**src/rtl/serial_pkg.sv**
```systemverilog
`default_nettype none
// ============================================================================
// Module   : serial_pkg
// Brief    : Shared types and constants for the UART receive path and the
//            data-memory IO window. Optional build macro: RX_PARITY_EN.
// Revision : 1.0 - initial release
// ============================================================================
package serial_pkg;

    localparam int          SERIAL_DATA_BITS = 8;
    localparam logic [31:0] IO_ADDRESS_LOW   = 32'h0002_fff0;
    localparam logic [31:0] IO_ADDRESS_HIGH  = 32'h0002_ffff;

    typedef enum logic [2:0] {
        IDLE      = 3'd0,
        START     = 3'd1,
        DATA      = 3'd2,
        STOP      = 3'd3,
        WAIT_IDLE = 3'd4
`ifdef RX_PARITY_EN
        ,
        PARITY    = 3'd5
`endif
    } rx_state_t;

endpackage
`default_nettype wire

```
**src/rtl/serial_rx_fifo.sv**
```systemverilog
`default_nettype none
// ============================================================================
// Module   : serial_rx_fifo
// Brief    : Show-ahead receive byte buffer; a push into a full FIFO is only
//            accepted when a pop happens in the same cycle.
// Revision : 1.0 - initial release
// ============================================================================
module serial_rx_fifo #(
    parameter int FIFO_DEPTH = 8,
    parameter int WIDTH      = 8
) (
    input  logic             clk,
    input  logic             reset,
    input  logic             push,
    input  logic [WIDTH-1:0] push_data,
    input  logic             pop,
    output logic [WIDTH-1:0] head,
    output logic             full,
    output logic             empty
);

    localparam int              c_ptr_w = (FIFO_DEPTH > 1) ? $clog2(FIFO_DEPTH) : 1;
    localparam logic [c_ptr_w:0] c_full = (c_ptr_w + 1)'(FIFO_DEPTH);

    logic [WIDTH-1:0]   r_mem [FIFO_DEPTH];
    logic [c_ptr_w-1:0] r_rd_ptr;
    logic [c_ptr_w-1:0] r_wr_ptr;
    logic [c_ptr_w:0]   r_count;
    logic               w_do_pop;
    logic               w_do_push;

    assign empty     = (r_count == '0);
    assign full      = (r_count == c_full);
    assign w_do_pop  = pop && !empty;
    assign w_do_push = push && (!full || w_do_pop);
    // Empty FIFO presents zero so the head matches the reset value.
    assign head      = empty ? '0 : r_mem[r_rd_ptr];

    always_ff @(posedge clk or posedge reset) begin
        if (reset) begin
            r_rd_ptr <= '0;
            r_wr_ptr <= '0;
            r_count  <= '0;
        end else begin
            if (w_do_push) r_wr_ptr <= r_wr_ptr + 1'b1;
            if (w_do_pop)  r_rd_ptr <= r_rd_ptr + 1'b1;
            case ({w_do_push, w_do_pop})
                2'b10:   r_count <= r_count + 1'b1;
                2'b01:   r_count <= r_count - 1'b1;
                default: r_count <= r_count;
            endcase
        end
    end

    always_ff @(posedge clk) begin
        if (w_do_push) r_mem[r_wr_ptr] <= push_data;
    end

endmodule
`default_nettype wire

```
**src/rtl/serial_receiver.sv**
```systemverilog
`default_nettype none
// ============================================================================
// Module   : serial_receiver
// Brief    : UART 8N1 receiver (8E1 when RX_PARITY_EN is defined) feeding a
//            show-ahead byte FIFO with sticky overrun/framing/parity flags.
// Revision : 1.0 - initial release
// ============================================================================
module serial_receiver
    import serial_pkg::*;
#(
    parameter int CLKS_PER_BIT = 434,
    parameter int FIFO_DEPTH   = 8
) (
    input  logic       clk,
    input  logic       reset,
    input  logic       serial_rxd,
    output logic [7:0] rx_data,
    output logic       rx_data_available,
    input  logic       rx_data_taken,
    output logic       rx_overrun,
    output logic       rx_frame_error,
`ifdef RX_PARITY_EN
    output logic       rx_parity_error,
`endif
    input  logic       rx_clear_errors
);

    localparam int                 c_baud_w  = $clog2(CLKS_PER_BIT);
    localparam int                 c_bit_w   = $clog2(SERIAL_DATA_BITS);
    localparam logic [c_baud_w-1:0] c_bit_end  = c_baud_w'(CLKS_PER_BIT - 1);
    localparam logic [c_baud_w-1:0] c_half_end = c_baud_w'(CLKS_PER_BIT / 2 - 1);
    localparam logic [c_bit_w-1:0]  c_last_bit = c_bit_w'(SERIAL_DATA_BITS - 1);

    logic                        r_rxd_meta;
    logic                        r_rxd_s;
    rx_state_t                   r_state,  w_state_nxt;
    logic [c_baud_w-1:0]         r_baud,   w_baud_nxt;
    logic [c_bit_w-1:0]          r_bit,    w_bit_nxt;
    logic [SERIAL_DATA_BITS-1:0] r_shift,  w_shift_nxt;
    logic                        w_tick;
    logic                        w_push;
    logic                        w_frame_err_set;
    logic                        w_overrun_set;
    logic                        w_full;
    logic                        w_empty;
`ifdef RX_PARITY_EN
    logic                        r_par_bad, w_par_bad_nxt;
    logic                        w_par_err_set;
    logic                        r_parity_error;
`endif

    always_ff @(posedge clk or posedge reset) begin
        if (reset) begin
            r_rxd_meta <= 1'b1;
            r_rxd_s    <= 1'b1;
        end else begin
            r_rxd_meta <= serial_rxd;
            r_rxd_s    <= r_rxd_meta;
        end
    end

    always_ff @(posedge clk or posedge reset) begin
        if (reset) begin
            r_state   <= IDLE;
            r_baud    <= '0;
            r_bit     <= '0;
            r_shift   <= '0;
`ifdef RX_PARITY_EN
            r_par_bad <= 1'b0;
`endif
        end else begin
            r_state   <= w_state_nxt;
            r_baud    <= w_baud_nxt;
            r_bit     <= w_bit_nxt;
            r_shift   <= w_shift_nxt;
`ifdef RX_PARITY_EN
            r_par_bad <= w_par_bad_nxt;
`endif
        end
    end

    assign w_tick = (r_baud == c_bit_end);

    always_comb begin
        w_state_nxt     = r_state;
        w_baud_nxt      = r_baud + 1'b1;
        w_bit_nxt       = r_bit;
        w_shift_nxt     = r_shift;
        w_push          = 1'b0;
        w_frame_err_set = 1'b0;
`ifdef RX_PARITY_EN
        w_par_bad_nxt   = r_par_bad;
        w_par_err_set   = 1'b0;
`endif
        case (r_state)
            IDLE: begin
                w_baud_nxt = '0;
                w_bit_nxt  = '0;
                if (!r_rxd_s) w_state_nxt = START;
            end
            START: begin
                // Mid-start-bit recheck rejects short glitches on the line.
                if (r_baud == c_half_end) begin
                    w_baud_nxt  = '0;
                    w_state_nxt = r_rxd_s ? IDLE : DATA;
                end
            end
            DATA: begin
                if (w_tick) begin
                    w_baud_nxt  = '0;
                    w_shift_nxt = {r_rxd_s, r_shift[SERIAL_DATA_BITS-1:1]};
                    w_bit_nxt   = r_bit + 1'b1;
                    if (r_bit == c_last_bit) begin
`ifdef RX_PARITY_EN
                        w_state_nxt = PARITY;
`else
                        w_state_nxt = STOP;
`endif
                    end
                end
            end
`ifdef RX_PARITY_EN
            PARITY: begin
                if (w_tick) begin
                    w_baud_nxt    = '0;
                    w_par_bad_nxt = r_rxd_s ^ (^r_shift);
                    w_state_nxt   = STOP;
                end
            end
`endif
            STOP: begin
                if (w_tick) begin
                    w_baud_nxt = '0;
`ifdef RX_PARITY_EN
                    w_par_err_set = r_par_bad;
`endif
                    if (r_rxd_s) begin
`ifdef RX_PARITY_EN
                        w_push = !r_par_bad;
`else
                        w_push = 1'b1;
`endif
                        w_state_nxt = IDLE;
                    end else begin
                        w_frame_err_set = 1'b1;
                        w_state_nxt     = WAIT_IDLE;
                    end
                end
            end
            WAIT_IDLE: begin
                w_baud_nxt = '0;
                if (r_rxd_s) w_state_nxt = IDLE;
            end
            default: begin
                w_state_nxt = IDLE;
                w_baud_nxt  = '0;
            end
        endcase
    end

    // A full FIFO only has a free slot if the head leaves in the same cycle.
    assign w_overrun_set = w_push && w_full && !rx_data_taken;

    always_ff @(posedge clk or posedge reset) begin
        if (reset) begin
            rx_overrun     <= 1'b0;
            rx_frame_error <= 1'b0;
        end else begin
            if (w_overrun_set)        rx_overrun <= 1'b1;
            else if (rx_clear_errors) rx_overrun <= 1'b0;
            if (w_frame_err_set)      rx_frame_error <= 1'b1;
            else if (rx_clear_errors) rx_frame_error <= 1'b0;
        end
    end

`ifdef RX_PARITY_EN
    always_ff @(posedge clk or posedge reset) begin
        if (reset)                r_parity_error <= 1'b0;
        else if (w_par_err_set)   r_parity_error <= 1'b1;
        else if (rx_clear_errors) r_parity_error <= 1'b0;
    end
    assign rx_parity_error = r_parity_error;
`endif

    serial_rx_fifo #(
        .FIFO_DEPTH (FIFO_DEPTH),
        .WIDTH      (SERIAL_DATA_BITS)
    ) u_fifo (
        .clk       (clk),
        .reset     (reset),
        .push      (w_push),
        .push_data (r_shift),
        .pop       (rx_data_taken),
        .head      (rx_data),
        .full      (w_full),
        .empty     (w_empty)
    );

    assign rx_data_available = !w_empty;

endmodule
`default_nettype wire

```
**config.mk**
```make
export PLATFORM = asap7
export DESIGN_NAME = serial_receiver
export DESIGN_NICKNAME = d
export VERILOG_FILES = /design/src/rtl/serial_pkg.sv /design/src/rtl/serial_rx_fifo.sv /design/src/rtl/serial_receiver.sv
export SDC_FILE = /design/constraint.sdc
export NUM_CORES = 1
export LEC_CHECK = 0
export BUFFER_PORTS_ARGS = -buffer_cell BUFx2_ASAP7_75t_R
export CORE_MARGIN = 1
export CORE_UTILIZATION = 55
export CORNER = BC
export DETAILED_ROUTE_END_ITERATION = 7
export PLACE_DENSITY = 0.74
export SETUP_SLACK_MARGIN = 5.0
export SLEW_MARGIN = 20
export SYNTH_ARGS = -nofsm -noshare
export SYNTH_HDL_FRONTEND = slang
export SYNTH_HIERARCHICAL = 1
export SYNTH_MINIMUM_KEEP_SIZE = 0
export SYNTH_SLANG_ARGS = --single-unit
```
**constraint.sdc**
```tcl
# times in ps, capacitances in fF
create_clock -name clk -period 370 [get_ports clk]
set_input_delay 37 -clock clk [delete_from_list [all_inputs] [get_ports clk]]
set_output_delay 37 -clock clk [all_outputs]
set_load 0.5 [all_outputs]
```
=== Word level (Yosys, flattened, before mapping) ===
Memories as Yosys holds them, arrays and structs flattened.
Index checks and enable logic that the tools add are counted.

* Input port bits: 5
* Output and inout port bits: 11
* Memories: 1
* Bits in writable memories: 64
* Logic and storage cells: 79
* Bits in registers: 37

* Eq/ne operators: 16
* Reduce and logical (&&, ||, !) cells: 18
* $add $sub $neg: 6
* Mux-type cells: 27

{| class="wikitable"
|+ Memory list
! memory !! words !! bits a word !! read ports !! clocked after memory_dff !! write ports !! line !! source
|-
| u_fifo.r_mem || 8 || 8 || 1 || 0 || 1 || serial_rx_fifo.sv:25 || <nowiki>logic [WIDTH-1:0] r_mem [FIFO_DEPTH];</nowiki>
|}

{| class="wikitable"
|+ Operators by type and width
! kind !! count
|-
| 3-bit 2-to-1 mux || 8
|-
| 9-bit 2-to-1 mux || 2
|-
| 9-bit case mux with 2 select lines || 1
|-
| 3-bit case mux with 5 select lines || 1
|-
| 2-bit inequality test (second input constant) || 6
|-
| 1-bit 2-to-1 mux || 11
|-
| 3-bit by 1-bit adder with 3-bit output (second input constant) || 3
|-
| 9-bit by 1-bit adder with 9-bit output (second input constant) || 1
|-
| 9-bit by 8-bit == test with 1-bit output (second input constant) || 1
|-
| 9-bit == test (second input constant) || 1
|-
| 8-bit 2-to-1 mux || 1
|-
| 4-bit case mux with 2 select lines || 1
|-
| 2-bit nonzero test || 4
|-
| 3-bit by 2-bit == test with 1-bit output (second input constant) || 2
|-
| 3-bit == test (second input constant) || 2
|-
| 3-bit case mux with 2 select lines || 1
|-
| 6-bit AND reduction || 1
|-
| 4-bit by 1-bit adder with 4-bit output (second input constant) || 1
|-
| 4-bit == test (second input constant) || 1
|-
| 1-bit logical AND || 4
|-
| 4-bit zero test || 1
|-
| 2-bit AND reduction || 2
|-
| 4-bit by 1-bit subtractor with 4-bit output (second input constant) || 1
|-
| 3-bit by 1-bit == test with 1-bit output (second input constant) || 1
|-
| 7 further kinds || 9
|}

=== Depth between registers and ports, before layout ===
Gate-level depths: netlist (run 1).

* Depth after elaboration: 7
* Gate-level depth with buffers: 12
* Depth with buffers taken out: 10

=== Cells and area by module ===
Netlist (run 1), hierarchy kept.

{| class="wikitable"
|+ By module, submodules not included
! module !! cells each !! sequential area each (um2) !! area each (um2) !! times used
|-
| serial_rx_fifo || 443 || 22.453 || 55.768 || 1
|-
| serial_receiver || 154 || 10.235 || 21.768 || 1
|}

=== Worst setup path after synthesis (run 1) ===
OpenSTA, ideal clock, no wires.

* Kind: reg2reg
* Start point: reg r_state[1]
* End point: reg u_fifo.r_count[2]
* Library setup time: 15.0 ps
* Arrival time: 304.4 ps
* Buffers on the path: 2
* Setup slack: 50.6 ps
* Stages on the path, launching flop included: 13
* Cell sequence: DFFASRHQNx1 -> BUFx2 -> INVx1 -> AND3x1 -> AND4x1 -> INVx1 -> OA211x2 -> BUFx2 -> FAx1 -> INVx1 -> OR5x1 -> OA211x2 -> OAI21x1

* Longest elaborated chain between the ends: 5
* Elaborated cells on any way between the ends: 7

{| class="wikitable"
|+ Ends and longest elaborated chain
! item !! line !! source
|-
| from (decl) || serial_receiver.sv:36 || <nowiki>rx_state_t r_state, w_state_nxt;</nowiki>
|-
| from (signal assigned) || serial_receiver.sv:72 || <nowiki>r_state <= w_state_nxt;</nowiki>
|-
| 3-bit by 2-bit == test with 1-bit output (*) || serial_receiver.sv:95 || <nowiki>case (r_state)</nowiki>
|-
| 1-bit 2-to-1 mux (*) || serial_receiver.sv:95 ||
|-
| named net w_push || serial_receiver.sv:41 || <nowiki>logic w_push;</nowiki>
|-
| 1-bit logical AND (*) || serial_rx_fifo.sv:35 || <nowiki>assign w_do_push = push && (!full || w_do_pop);</nowiki>
|-
| 2-bit by 1-bit == test with 1-bit output or 2-bit == test (tied branches) || serial_rx_fifo.sv:47 || <nowiki>case ({w_do_push, w_do_pop})</nowiki>
|-
| 4-bit case mux with 2 select lines or 2-bit nonzero test (tied branches) || -- ||
|-
| to (signal assigned) || serial_rx_fifo.sv:48 || <nowiki>2'b10: r_count <= r_count + 1'b1;</nowiki>
|-
| to (signal assigned) || serial_rx_fifo.sv:49 || <nowiki>2'b01: r_count <= r_count - 1'b1;</nowiki>
|-
| to (signal assigned) || serial_rx_fifo.sv:50 || <nowiki>default: r_count <= r_count;</nowiki>
|-
| to (decl) || serial_rx_fifo.sv:28 || <nowiki>logic [c_ptr_w:0] r_count;</nowiki>
|}

Mark *: on every way through the listed nets, which the timed path passes. The rest lies on a longest branch.
A chain may end at the register's enable or synchronous reset.

=== Worst setup path in the final report (run 1) ===
Same ends and word-level chain as after synthesis.

==> flow_metrics.env, run 1 <==
export IMPL_finalClockSkew_ps=4.47
export IMPL_grt_pass1_wl_um=2370
export IMPL_drt_first_iter_violations=155
export IMPL_postLayoutCellArea_um2=82.0
export IMPL_seqCellArea_um2=32.7
export IMPL_cts_made_buffers=9
export IMPL_numPortBuffers=15
export IMPL_post_cts_resize_count=0
export IMPL_drv_slew=0
export IMPL_io_pins=16
export IMPL_mappedNetlistArea_um2=77.5
export IMPL_most_frequent_standard_cell_in_the_layout_excluding_fill_and_tap_cells="INVx1"
export IMPL_yosys_warnings=33
export IMPL_synth_top_cell_by_area="DFFHQNx1"
export IMPL_vias_in_the_first_global_route=4901
export IMPL_multi_input_comb_area_um2=37.4
export IMPL_fp_dieW_um=13.9
export IMPL_area_growth_pct=5.77
export IMPL_dpl_cell_area_um2=79.9
export IMPL_grt_util_all_layers_pct=9.60
export IMPL_grt_ovfl_total=0
export IMPL_cts_max_path_buffers=2
export IMPL_filler_cell_count=738
export IMPL_p_per_area_mw_per_mm2=12500
export IMPL_wl_per_cell_um=2.04
export IMPL_tritoncts_clock_tree="done"
export IMPL_detailroute_via_count=5302
export IMPL_syn_inst=597
export IMPL_routed_via_density=7.31
export IMPL_worstHoldPathType="in -> reg"
export IMPL_critical_path_startpoint_type="register"
export IMPL_std_cell_rows=43
export IMPL_drive_above_1_share_pct=22.1
export IMPL_final_core_utilization_pct=59.7
export IMPL_htreeDepth=3
export IMPL_kind_of_end_point_of_the_critical_path="register"
export IMPL_most_common_layout_cells="INVx1, AO21x1, DFFHQNx1"
export IMPL_setup_total_negative_slack_ps=0
export IMPL_drc=0
export IMPL_detailedPlace_worstSlack_ps=61.1
export IMPL_async_reset_ff_share_pct=36.6
export IMPL_tightestPinTransition_ps=171
export IMPL_ys_seq_elements=101
export IMPL_power_leakage_nw=48.7
export IMPL_critical_path_peak_fanout=10
export IMPL_cts_root_buf="BUFx4"
export IMPL_postLayoutSetupSlackWorst_ps=53.3
export IMPL_drt_wl_total_um=1480
export IMPL_status="completed"
export IMPL_die_height_um=13.9
export IMPL_synth_distinct_cells=44
export IMPL_post_route_min_period_ps=317
export IMPL_number_of_endpoints_failing_setup_at_the_final_stage=0
export IMPL_netlist_top_cells_area="DFFHQNx1, DFFASRHQNx1, AO21x1"
export IMPL_hpwlAfterDp_um=1040
export IMPL_clk_insertion_delay_late_ps=52
export IMPL_dominantRegCellSynth="DFFHQNx1"
export IMPL_critical_path_arrival_ps=354
export IMPL_floorplan_die_area_um2=192
export IMPL_ys_seq_area_share_pct=42.2
export IMPL_grt_max_degree=42
export IMPL_final_nets=640
export IMPL_max_slew_margin_rel_pct=46.7
export IMPL_timing_final_crit_share_pct=85.6
export IMPL_rsz0062_at_grt="false"
export IMPL_antenna_cells=0
export IMPL_initial_utilization_pct=56.5
export IMPL_max_freq_ghz=3.16
export IMPL_firstDrtPassIters=3
export IMPL_synthesis_area_per_instance_um2=0.130
export IMPL_place_gp_congestion=0.577
export IMPL_setup_worst_path_start="r_state[1]"
export IMPL_maxCapViolCount=0
export IMPL_netlist_area_leader_share_pct=24.1
export IMPL_clkSinkCount=101
export IMPL_core_area_um2=137
export IMPL_cts_reportedPaths_clkPinSlew_ps=23
export IMPL_regToRegStartpoint="r_state[1]"
export IMPL_hold_viol_final=0
export IMPL_largest_voltage_drop_on_the_vdd_net_v=0.00435
export IMPL_antenna_violating_nets_post_route=0
export IMPL_worst_setup_path_type="reg -> reg"
export IMPL_crit_required_ps=407
export IMPL_hp_start="serial_rxd"
## synth_stat cells, drive strengths merged, types with 8 or more instances
cell type  number
AND3           47
AOI22           8
DFFASRHQN      37
INV            92
OA21           11
OR3            13
OAI21          12
AO21           86
NAND2          23
AND4           22
AND2           43
OR4            14
AOI21          24
BUF            34
OA211          24
DFFHQN         64
## logic make-up (layout without fill, tap and decap cells)
logic type                 count (synthesis)  in the layout  share of synthesized area, %
xor gates and xnor gates                   7              7                          1.47
other                                      2             37                         0.113
AOI/OAI and AO/OA                        177            177                          24.4
DFF                                      101            101                          42.2
buffers and inverters                    126            133                          9.50
adders and majority gates                  1              1                         0.263
and+or+nand+nor                          183            183                          22.2
## registers in the layout, summed over array words and instances, names as in the netlist
signal	count
r_rxd_meta	1
r_shift	8
rx_frame_error	1
rx_overrun	1
u_fifo/r_rd_ptr	3
r_state	3
r_baud	9
u_fifo/r_count	4
r_rxd_s	1
u_fifo/r_mem	64
r_bit	3
u_fifo/r_wr_ptr	3
## worst paths after layout
path	end	slack, ps	depth (start not counted)
max in group asynchronous	r_rxd_s	275	3
min	r_rxd_meta	7	3
min reg2reg	r_rxd_s	32	1
max reg2reg	u_fifo/r_count[2]	53	10
min in group asynchronous	u_fifo/r_rd_ptr[0]	12	3
max	u_fifo/r_count[2]	53	10
## stage by stage
stage,hold WS [ps],std cells,power (mW)
floorplan,27.0,632,0.737
global placement,30.9,705,0.801
detailed placement,32.0,705,0.805
CTS,5.03,725,1.03
global route,3.27,725,1.06
finish,6.83,725,1.02
## per-layer routing
metal  track usage (%)  vias to the layer above  wire, µm
M2                20.9                     2964       554
M7                   0                        -         0
M3                21.1                      238       800
M5                2.70                        0        24
M1                   -                     2082         -
M4                1.83                       18        97
M6                   0                        0         0
## power by group
group | internal [mW] | total (mW) | switching, mW
registers | 0.378 | 0.401 | 0.0233
clock network | 0.0744 | 0.231 | 0.156
logic | 0.197 | 0.392 | 0.194
## worst max-delay path: stages, from the launching register on
cell and delay, ps:
DFFASRHQNx1 69, INVx1 17, AND3x1 22, AND4x1 27
INVx1 19, OA211x2 39, FAx1 28, INVx1 13
OR5x1 33, OA211x2 28, OAI21x1 6
## what timing repair did
item                      CTS  global route
hold buffers                4             0
hold endpoints to repair    4             0
setup buffers               0             0
## area by class of cell
class / instances / area share, %
multi-input combinational: 368 / 45.6
sequential: 101 / 39.9
inverter: 92 / 4.94
tap: 86 / 3.06
timing repair buffer: 25 / 2.33
tie: 37 / 1.97
clock buffer: 9 / 1.12
clock inverter: 7 / 1.12
Power figures use the tool's default switching activity.
==> run 2: changes to the inputs <==
Settings changed: SYNTH_HIERARCHICAL 1 to default, SYNTH_MINIMUM_KEEP_SIZE 0 to default.
==> flow_metrics.env, run 2 <==
export IMPL_status="completed"
export IMPL_std_cell_rows=42
export IMPL_drive_above_1_share_pct=28.7
export IMPL_number_of_endpoints_failing_setup_at_the_final_stage=0
export IMPL_final_nets=583
export IMPL_hold_viol_final=0
export IMPL_timing_final_crit_share_pct=85.0
export IMPL_worstHoldPathType="in -> reg"
export IMPL_firstDrtPassIters=4
export IMPL_switching_share_pct=32.4
export IMPL_post_cts_repair_setup_buffers=0
export IMPL_drt_wl_total_um=1400
export IMPL_grt_max_degree=57
export IMPL_intPower_mw=0.661
export IMPL_post_route_min_period_ps=314
export IMPL_max_freq_ghz=3.18
export IMPL_grt_util_all_layers_pct=9.63
export IMPL_routed_via_density=7.54
export IMPL_rsz0062_at_grt="false"
export IMPL_synth_most_common_cell="AOI21x1"
export IMPL_synth_top_cells_by_count="AOI21x1, DFFHQNx1, INVx1"
export IMPL_largest_register_ff_count=64
export IMPL_worst_r2r_setup_slack_ps=102
export IMPL_wl_per_cell_um=2.10
export IMPL_max_slew_margin_rel_pct=51.9
export IMPL_hp_start="serial_rxd"
export IMPL_syn_inst=544
export IMPL_p_per_area_mw_per_mm2=12300
export IMPL_antenna_cells=0
export IMPL_initial_utilization_pct=56.6
export IMPL_place_gp_congestion=0.568
export IMPL_filler_cell_count=681
export IMPL_largest_voltage_drop_on_the_vdd_net_v=0.00400
export IMPL_tightestPinTransition_ps=154
export IMPL_drv_slew=0
export IMPL_worst_r2r_path_depth=6
export IMPL_most_frequent_standard_cell_in_the_layout_excluding_fill_and_tap_cells="AOI21x1"
export IMPL_cts_made_buffers=9
export IMPL_critical_path_arrival_ps=277
export IMPL_switching_power_mw=0.317
export IMPL_power_leakage_nw=48.3
export IMPL_synth_top_cell_by_area="DFFHQNx1"
export IMPL_ys_seq_area_share_pct=43.9
export IMPL_placed_instance_count=647
export IMPL_most_common_layout_cells="AOI21x1, DFFHQNx1, INVx1"
export IMPL_area_growth_pct=6.30
export IMPL_antenna_violating_nets_post_route=0
export IMPL_tritoncts_clock_tree="done"
export IMPL_yosys_warnings=1
export IMPL_floorplan_die_area_um2=186
export IMPL_cts_root_buf="BUFx4"
export IMPL_vias_in_the_first_global_route=4389
export IMPL_io_pins=16
export IMPL_reg_largest_list="u_fifo.r_mem: 64 flops, r_baud: 9 flops, r_shift: 8 flops"
export IMPL_setup_total_negative_slack_ps=0
export IMPL_hpwlAfterDp_um=964
export IMPL_numPortBuffers=15
export IMPL_clkSinkCount=101
export IMPL_route_m3_wl_um=706
export IMPL_dominantRegCellSynth="DFFHQNx1"
export IMPL_m2_routed_wirelength_after_detailed_routing_um=558
export IMPL_postLayoutCellArea_um2=79.2
export IMPL_setup_worst_path_start="u_fifo.r_rd_ptr[0]"
export IMPL_fp_dieW_um=13.6
export IMPL_core_area_um2=132
export IMPL_post_layout_nonfiller_instances=666
export IMPL_critical_path_peak_fanout=56
export IMPL_max_flop_register="u_fifo.r_mem"
export IMPL_crit_required_ps=333
export IMPL_power_frac_seq_pct=42.1
export IMPL_async_reset_ff_share_pct=36.6
export IMPL_holdPathStages=3
export IMPL_cts_max_path_buffers=2
export IMPL_detailroute_via_count=5021
export IMPL_netlist_area_leader_share_pct=25.0
export IMPL_grt_ovfl_total=0
export IMPL_critical_path_startpoint_type="register"
export IMPL_drt_first_iter_violations=119
export IMPL_synthesis_area_per_instance_um2=0.137
export IMPL_kind_of_end_point_of_the_critical_path="primary output"
export IMPL_regToRegStartpoint="r_baud[0]"
export IMPL_cts_reportedPaths_clkPinSlew_ps=21
export IMPL_dpl_cell_area_um2=77.2
export IMPL_m4WireLength_um=99
export IMPL_drc=0
export IMPL_htreeDepth=3
export IMPL_ys_seq_elements=101
export IMPL_maxCapViolCount=0
export IMPL_pwr_share_clk_pct=25.1
export IMPL_worst_setup_path_type="reg -> out"
export IMPL_crit_reg2reg_capture="u_fifo.r_wr_ptr[2]"
export IMPL_synth_distinct_cells=32
export IMPL_die_height_um=13.6
export IMPL_clk_insertion_delay_late_ps=52
export IMPL_finalClockSkew_ps=5.36
export IMPL_power_combinational_fraction_pct=32.8
export IMPL_whs_endpoint="r_rxd_meta"
export IMPL_grt_pass1_wl_um=2200
export IMPL_mappedNetlistArea_um2=74.5
export IMPL_netlist_top_cells_area="DFFHQNx1, DFFASRHQNx1, AOI21x1"
-- run 2: changes by cell type in the layout (fill, tap and decap cells not counted), sizes merged, moves of 8 or more --
cell	before	now
AOI22	8	0
AO21	86	6
OR4	14	5
NAND2	23	38
OA21	11	53
AOI21	24	72
INV	98	63
AND2	43	26
AND4	22	6
OR3	13	30
AND3	47	30
OA211	24	34
-- run 2: metrics by stage --
| step | setup slack [ps] | hold slack, ps | util (%) | power [mW] |
|---|---|---|---|---|
| 6_report | 55.6 | 6.60 | 60.2 | 0.978 |
| 5_1_grt | 50.6 | 3.48 | 60.2 | 1.01 |
| 4_1_cts | 64.3 | 5.28 | 60.2 | 0.981 |
| 3_5_place_dp | 106 | 32.3 | 58.6 | 0.745 |
| 2_1_floorplan | 140 | 27.0 | - | 0.692 |
| 3_3_place_gp | 107 | 31.5 | 58.6 | 0.743 |
-- run 2: cell families (layout without fill, tap and decap cells) --
kind of cell             count (synthesis)  count (layout)  synth area share [%]
other                                    1              37                0.0587
buffers and inverters                   96              98                  7.34
XOR/XNOR                                11              11                  2.39
AND/OR/NAND/NOR                        157             157                  19.3
AO/OA/AOI/OAI                          177             177                  26.8
adder cells (fa/ha/maj)                  1               1                 0.274
flip-flops                             101             101                  43.9
-- run 2: how the worst max path moves through the flow --
stage	to	slack, ps	depth (start not counted)
final	rx_data[3]	56	5
after global routing	rx_data[1]	51	6
after CTS	rx_data[4]	64	6
after detailed placement	u_fifo.r_wr_ptr[2]	106	6
after global placement	u_fifo.r_wr_ptr[2]	107	6
after floorplan	u_fifo.r_count[2]	140	8
-- run 2: what timing repair did --
item	in CTS	in global routing
hold buffers	3	0
endpoints found under the hold margin	2	0
resized for setup	0	0
-- run 2: critical path, cell delays in order (launching register included) --
cell and delay (ps):
DFFASRHQNx1 78, BUFx6f 37, OA211x2 42, OR3x1 21, AND3x1 12, BUFx2 13
-- run 2: power by group through the flow --
stage                     Clock (mW)  Combinational [mW]  Sequential, mW
after global routing           0.261               0.333           0.413
after detailed placement           0               0.319           0.426
final                          0.245               0.321           0.412
after CTS                      0.249               0.320           0.412
after floorplan                    0               0.277           0.415
after global placement             0               0.317           0.426
-- run 2: layout make-up --
type                            count  area [µm²]  area share, %
Sequential cell                   101        32.7           41.3
Multi-Input combinational cell    346        36.3           45.8
Clock inverter                      3       0.219          0.276
Timing Repair Buffer               22        1.72           2.17
Tap cell                           84        2.45           3.09
Tie cell                           37        1.62           2.04
Clock buffer                       13        1.57           1.99
Inverter                           60        2.62           3.31
-- run 2: routing by layer --
metal	up-vias	global-route usage (%)
M2	2825	22.8
M4	35	2.30
M3	258	19.4
M5	2	2.58
M6	0	0
M1	1901	-
M7	-	0
==> run 3: changes to the inputs <==
Settings changed: PLACE_DENSITY 0.74 to 0.77.
Clock period 370 ps to 280 ps, I/O delays scaled along.
==> flow_metrics.env, run 3 (synthesis gave the netlist of run 2 again) <==
export IMPL_status="completed"
export IMPL_switching_power_mw=0.434
export IMPL_grt_util_all_layers_pct=9.35
export IMPL_p_per_area_mw_per_mm2=17300
export IMPL_core_area_um2=132
export IMPL_drv_slew=0
export IMPL_post_route_min_period_ps=273
export IMPL_crit_required_ps=252
export IMPL_max_flop_register="u_fifo.r_mem"
export IMPL_cts_max_path_buffers=2
export IMPL_maxCapViolCount=0
export IMPL_switching_share_pct=31.1
export IMPL_detailroute_via_count=4970
export IMPL_critical_path_startpoint_type="register"
export IMPL_cts_made_buffers=9
export IMPL_setup_total_negative_slack_ps=0
export IMPL_power_frac_seq_pct=38.2
export IMPL_rsz0062_at_grt="false"
export IMPL_worst_setup_path_type="reg -> out"
export IMPL_grt_pass1_wl_um=2180
export IMPL_std_cell_rows=42
export IMPL_fin_total_pwr_mw=1.40
export IMPL_clk_insertion_delay_late_ps=50
export IMPL_detailedPlace_worstSlack_ps=42.7
export IMPL_critical_path_n_buffers_inverters=2
export IMPL_largest_voltage_drop_on_the_vdd_net_v=0.00586
export IMPL_finalClockSkew_ps=4.05
export IMPL_floorplan_die_area_um2=186
export IMPL_routed_via_density=7.44
export IMPL_power_leakage_nw=49.6
export IMPL_most_common_layout_cells="AOI21x1, DFFHQNx1, INVx1"
export IMPL_cts_reportedPaths_clkPinSlew_ps=23
export IMPL_postLayoutSetupSlackWorst_ps=7.24
export IMPL_grt_ovfl_total=0
export IMPL_drt_wl_total_um=1340
export IMPL_tightestPinTransition_ps=124
export IMPL_max_slew_margin_rel_pct=61.4
export IMPL_largest_register_ff_count=64
export IMPL_most_frequent_standard_cell_in_the_layout_excluding_fill_and_tap_cells="AOI21x1"
export IMPL_reg_largest_list="u_fifo.r_mem: 64 flops, r_baud: 9 flops, r_shift: 8 flops"
export IMPL_post_cts_repair_setup_buffers=0
export IMPL_place_gp_congestion=0.569
export IMPL_tritoncts_clock_tree="done"
export IMPL_cts_root_buf="BUFx4"
export IMPL_io_pins=16
export IMPL_drive_above_1_share_pct=28.9
export IMPL_clkSinkCount=101
export IMPL_pwr_share_clk_pct=30.7
export IMPL_htreeDepth=3
export IMPL_drc=0
export IMPL_antenna_violating_nets_post_route=0
export IMPL_worstHoldPathType="in -> async"
export IMPL_area_growth_pct=8.06
export IMPL_antenna_cells=0
export IMPL_path_delay_family="buffers and inverters"
export IMPL_critical_path_arrival_ps=245
export IMPL_filler_cell_count=672
export IMPL_timing_final_crit_share_pct=97.4
export IMPL_vias_in_the_first_global_route=4529
export IMPL_postLayoutCellArea_um2=80.5
export IMPL_kind_of_end_point_of_the_critical_path="primary output"
export IMPL_cell_with_the_biggest_individual_delay_on_the_critical_path="DFFASRHQNx1"
export IMPL_max_freq_ghz=3.67
export IMPL_grt_max_degree=68
export IMPL_numPortBuffers=15
export IMPL_crit_path_cell_trace="BUFx8 > OA211x2 > OR3x1 > AND3x1 > BUFx2"
export IMPL_hpwlAfterDp_um=924
export IMPL_final_core_utilization_pct=61.2
export IMPL_hold_viol_final=0
export IMPL_firstDrtPassIters=3
export IMPL_die_height_um=13.6
export IMPL_critical_path_peak_fanout=67
export IMPL_intPower_mw=0.961
export IMPL_worst_path_largest_cell_delay_ps=43
export IMPL_number_of_endpoints_failing_setup_at_the_final_stage=0
export IMPL_power_combinational_fraction_pct=31.1
export IMPL_drt_first_iter_violations=149
export IMPL_dpl_cell_area_um2=77.4
export IMPL_final_nets=585
export IMPL_wl_per_cell_um=2.01
export IMPL_fp_dieW_um=13.6
export IMPL_initial_utilization_pct=56.6
==> run 3: worst paths after layout <==
kind | startpoint | end | slack (ps) | cells past startpoint
min in group clk | rx_clear_errors | rx_overrun | 4 | 4
max | u_fifo.r_rd_ptr[0] | rx_data[4] | 7 | 5
min | reset | u_fifo.r_count[1] | 2 | 2
max reg2reg | r_baud[7] | u_fifo.r_mem[6][6] | 18 | 6
min reg2reg | r_rxd_meta | r_rxd_s | 31 | 1
max in group asynchronous | reset | r_rxd_meta | 205 | 3
==> run 3: cell type report <==
class	count	area, µm²	share of cell area [%]
Clock inverter	3	0.539	0.670
Clock buffer	13	2.26	2.81
Multi-Input combinational cell	346	36.3	45.1
Inverter	60	2.62	3.26
Sequential cell	101	32.7	40.6
Tie cell	37	1.62	2.01
Timing Repair Buffer	24	2.03	2.52
Tap cell	84	2.45	3.04
==> run 3: routing by layer <==
| layer | vias to the layer above | track usage [%] | wire [µm] |
|---|---|---|---|
| M1 | 1905 | - | - |
| M2 | 2779 | 21.2 | 503 |
| M3 | 256 | 19.5 | 701 |
| M4 | 30 | 1.73 | 100 |
| M5 | 0 | 3.11 | 34 |
| M6 | 0 | 0 | 0 |
| M7 | - | 0 | 0 |
==> run 3: what timing repair did <==
action                                  CTS  global route
hold buffers                              4             0
hold endpoints to repair                  3             0
endpoints found under the setup margin    0             7
gates resized for setup                   0             1
==> run 3: power groups by stage <==
stage,logic [mW],clock network (mW),registers [mW]
6_report,0.434,0.428,0.534
5_1_grt,0.454,0.446,0.536
4_1_cts,0.433,0.431,0.534
3_5_place_dp,0.431,0,0.552
3_3_place_gp,0.429,0,0.553
2_1_floorplan,0.367,0,0.548
==> run 3: metrics by stage <==
| step | std cells | hold slack (ps) |
|---|---|---|
| floorplan | 580 | 18.0 |
| global placement | 648 | 29.2 |
| detailed placement | 648 | 29.1 |
| CTS | 668 | 1.93 |
| global route | 668 | 1.04 |
| finish | 668 | 1.57 |
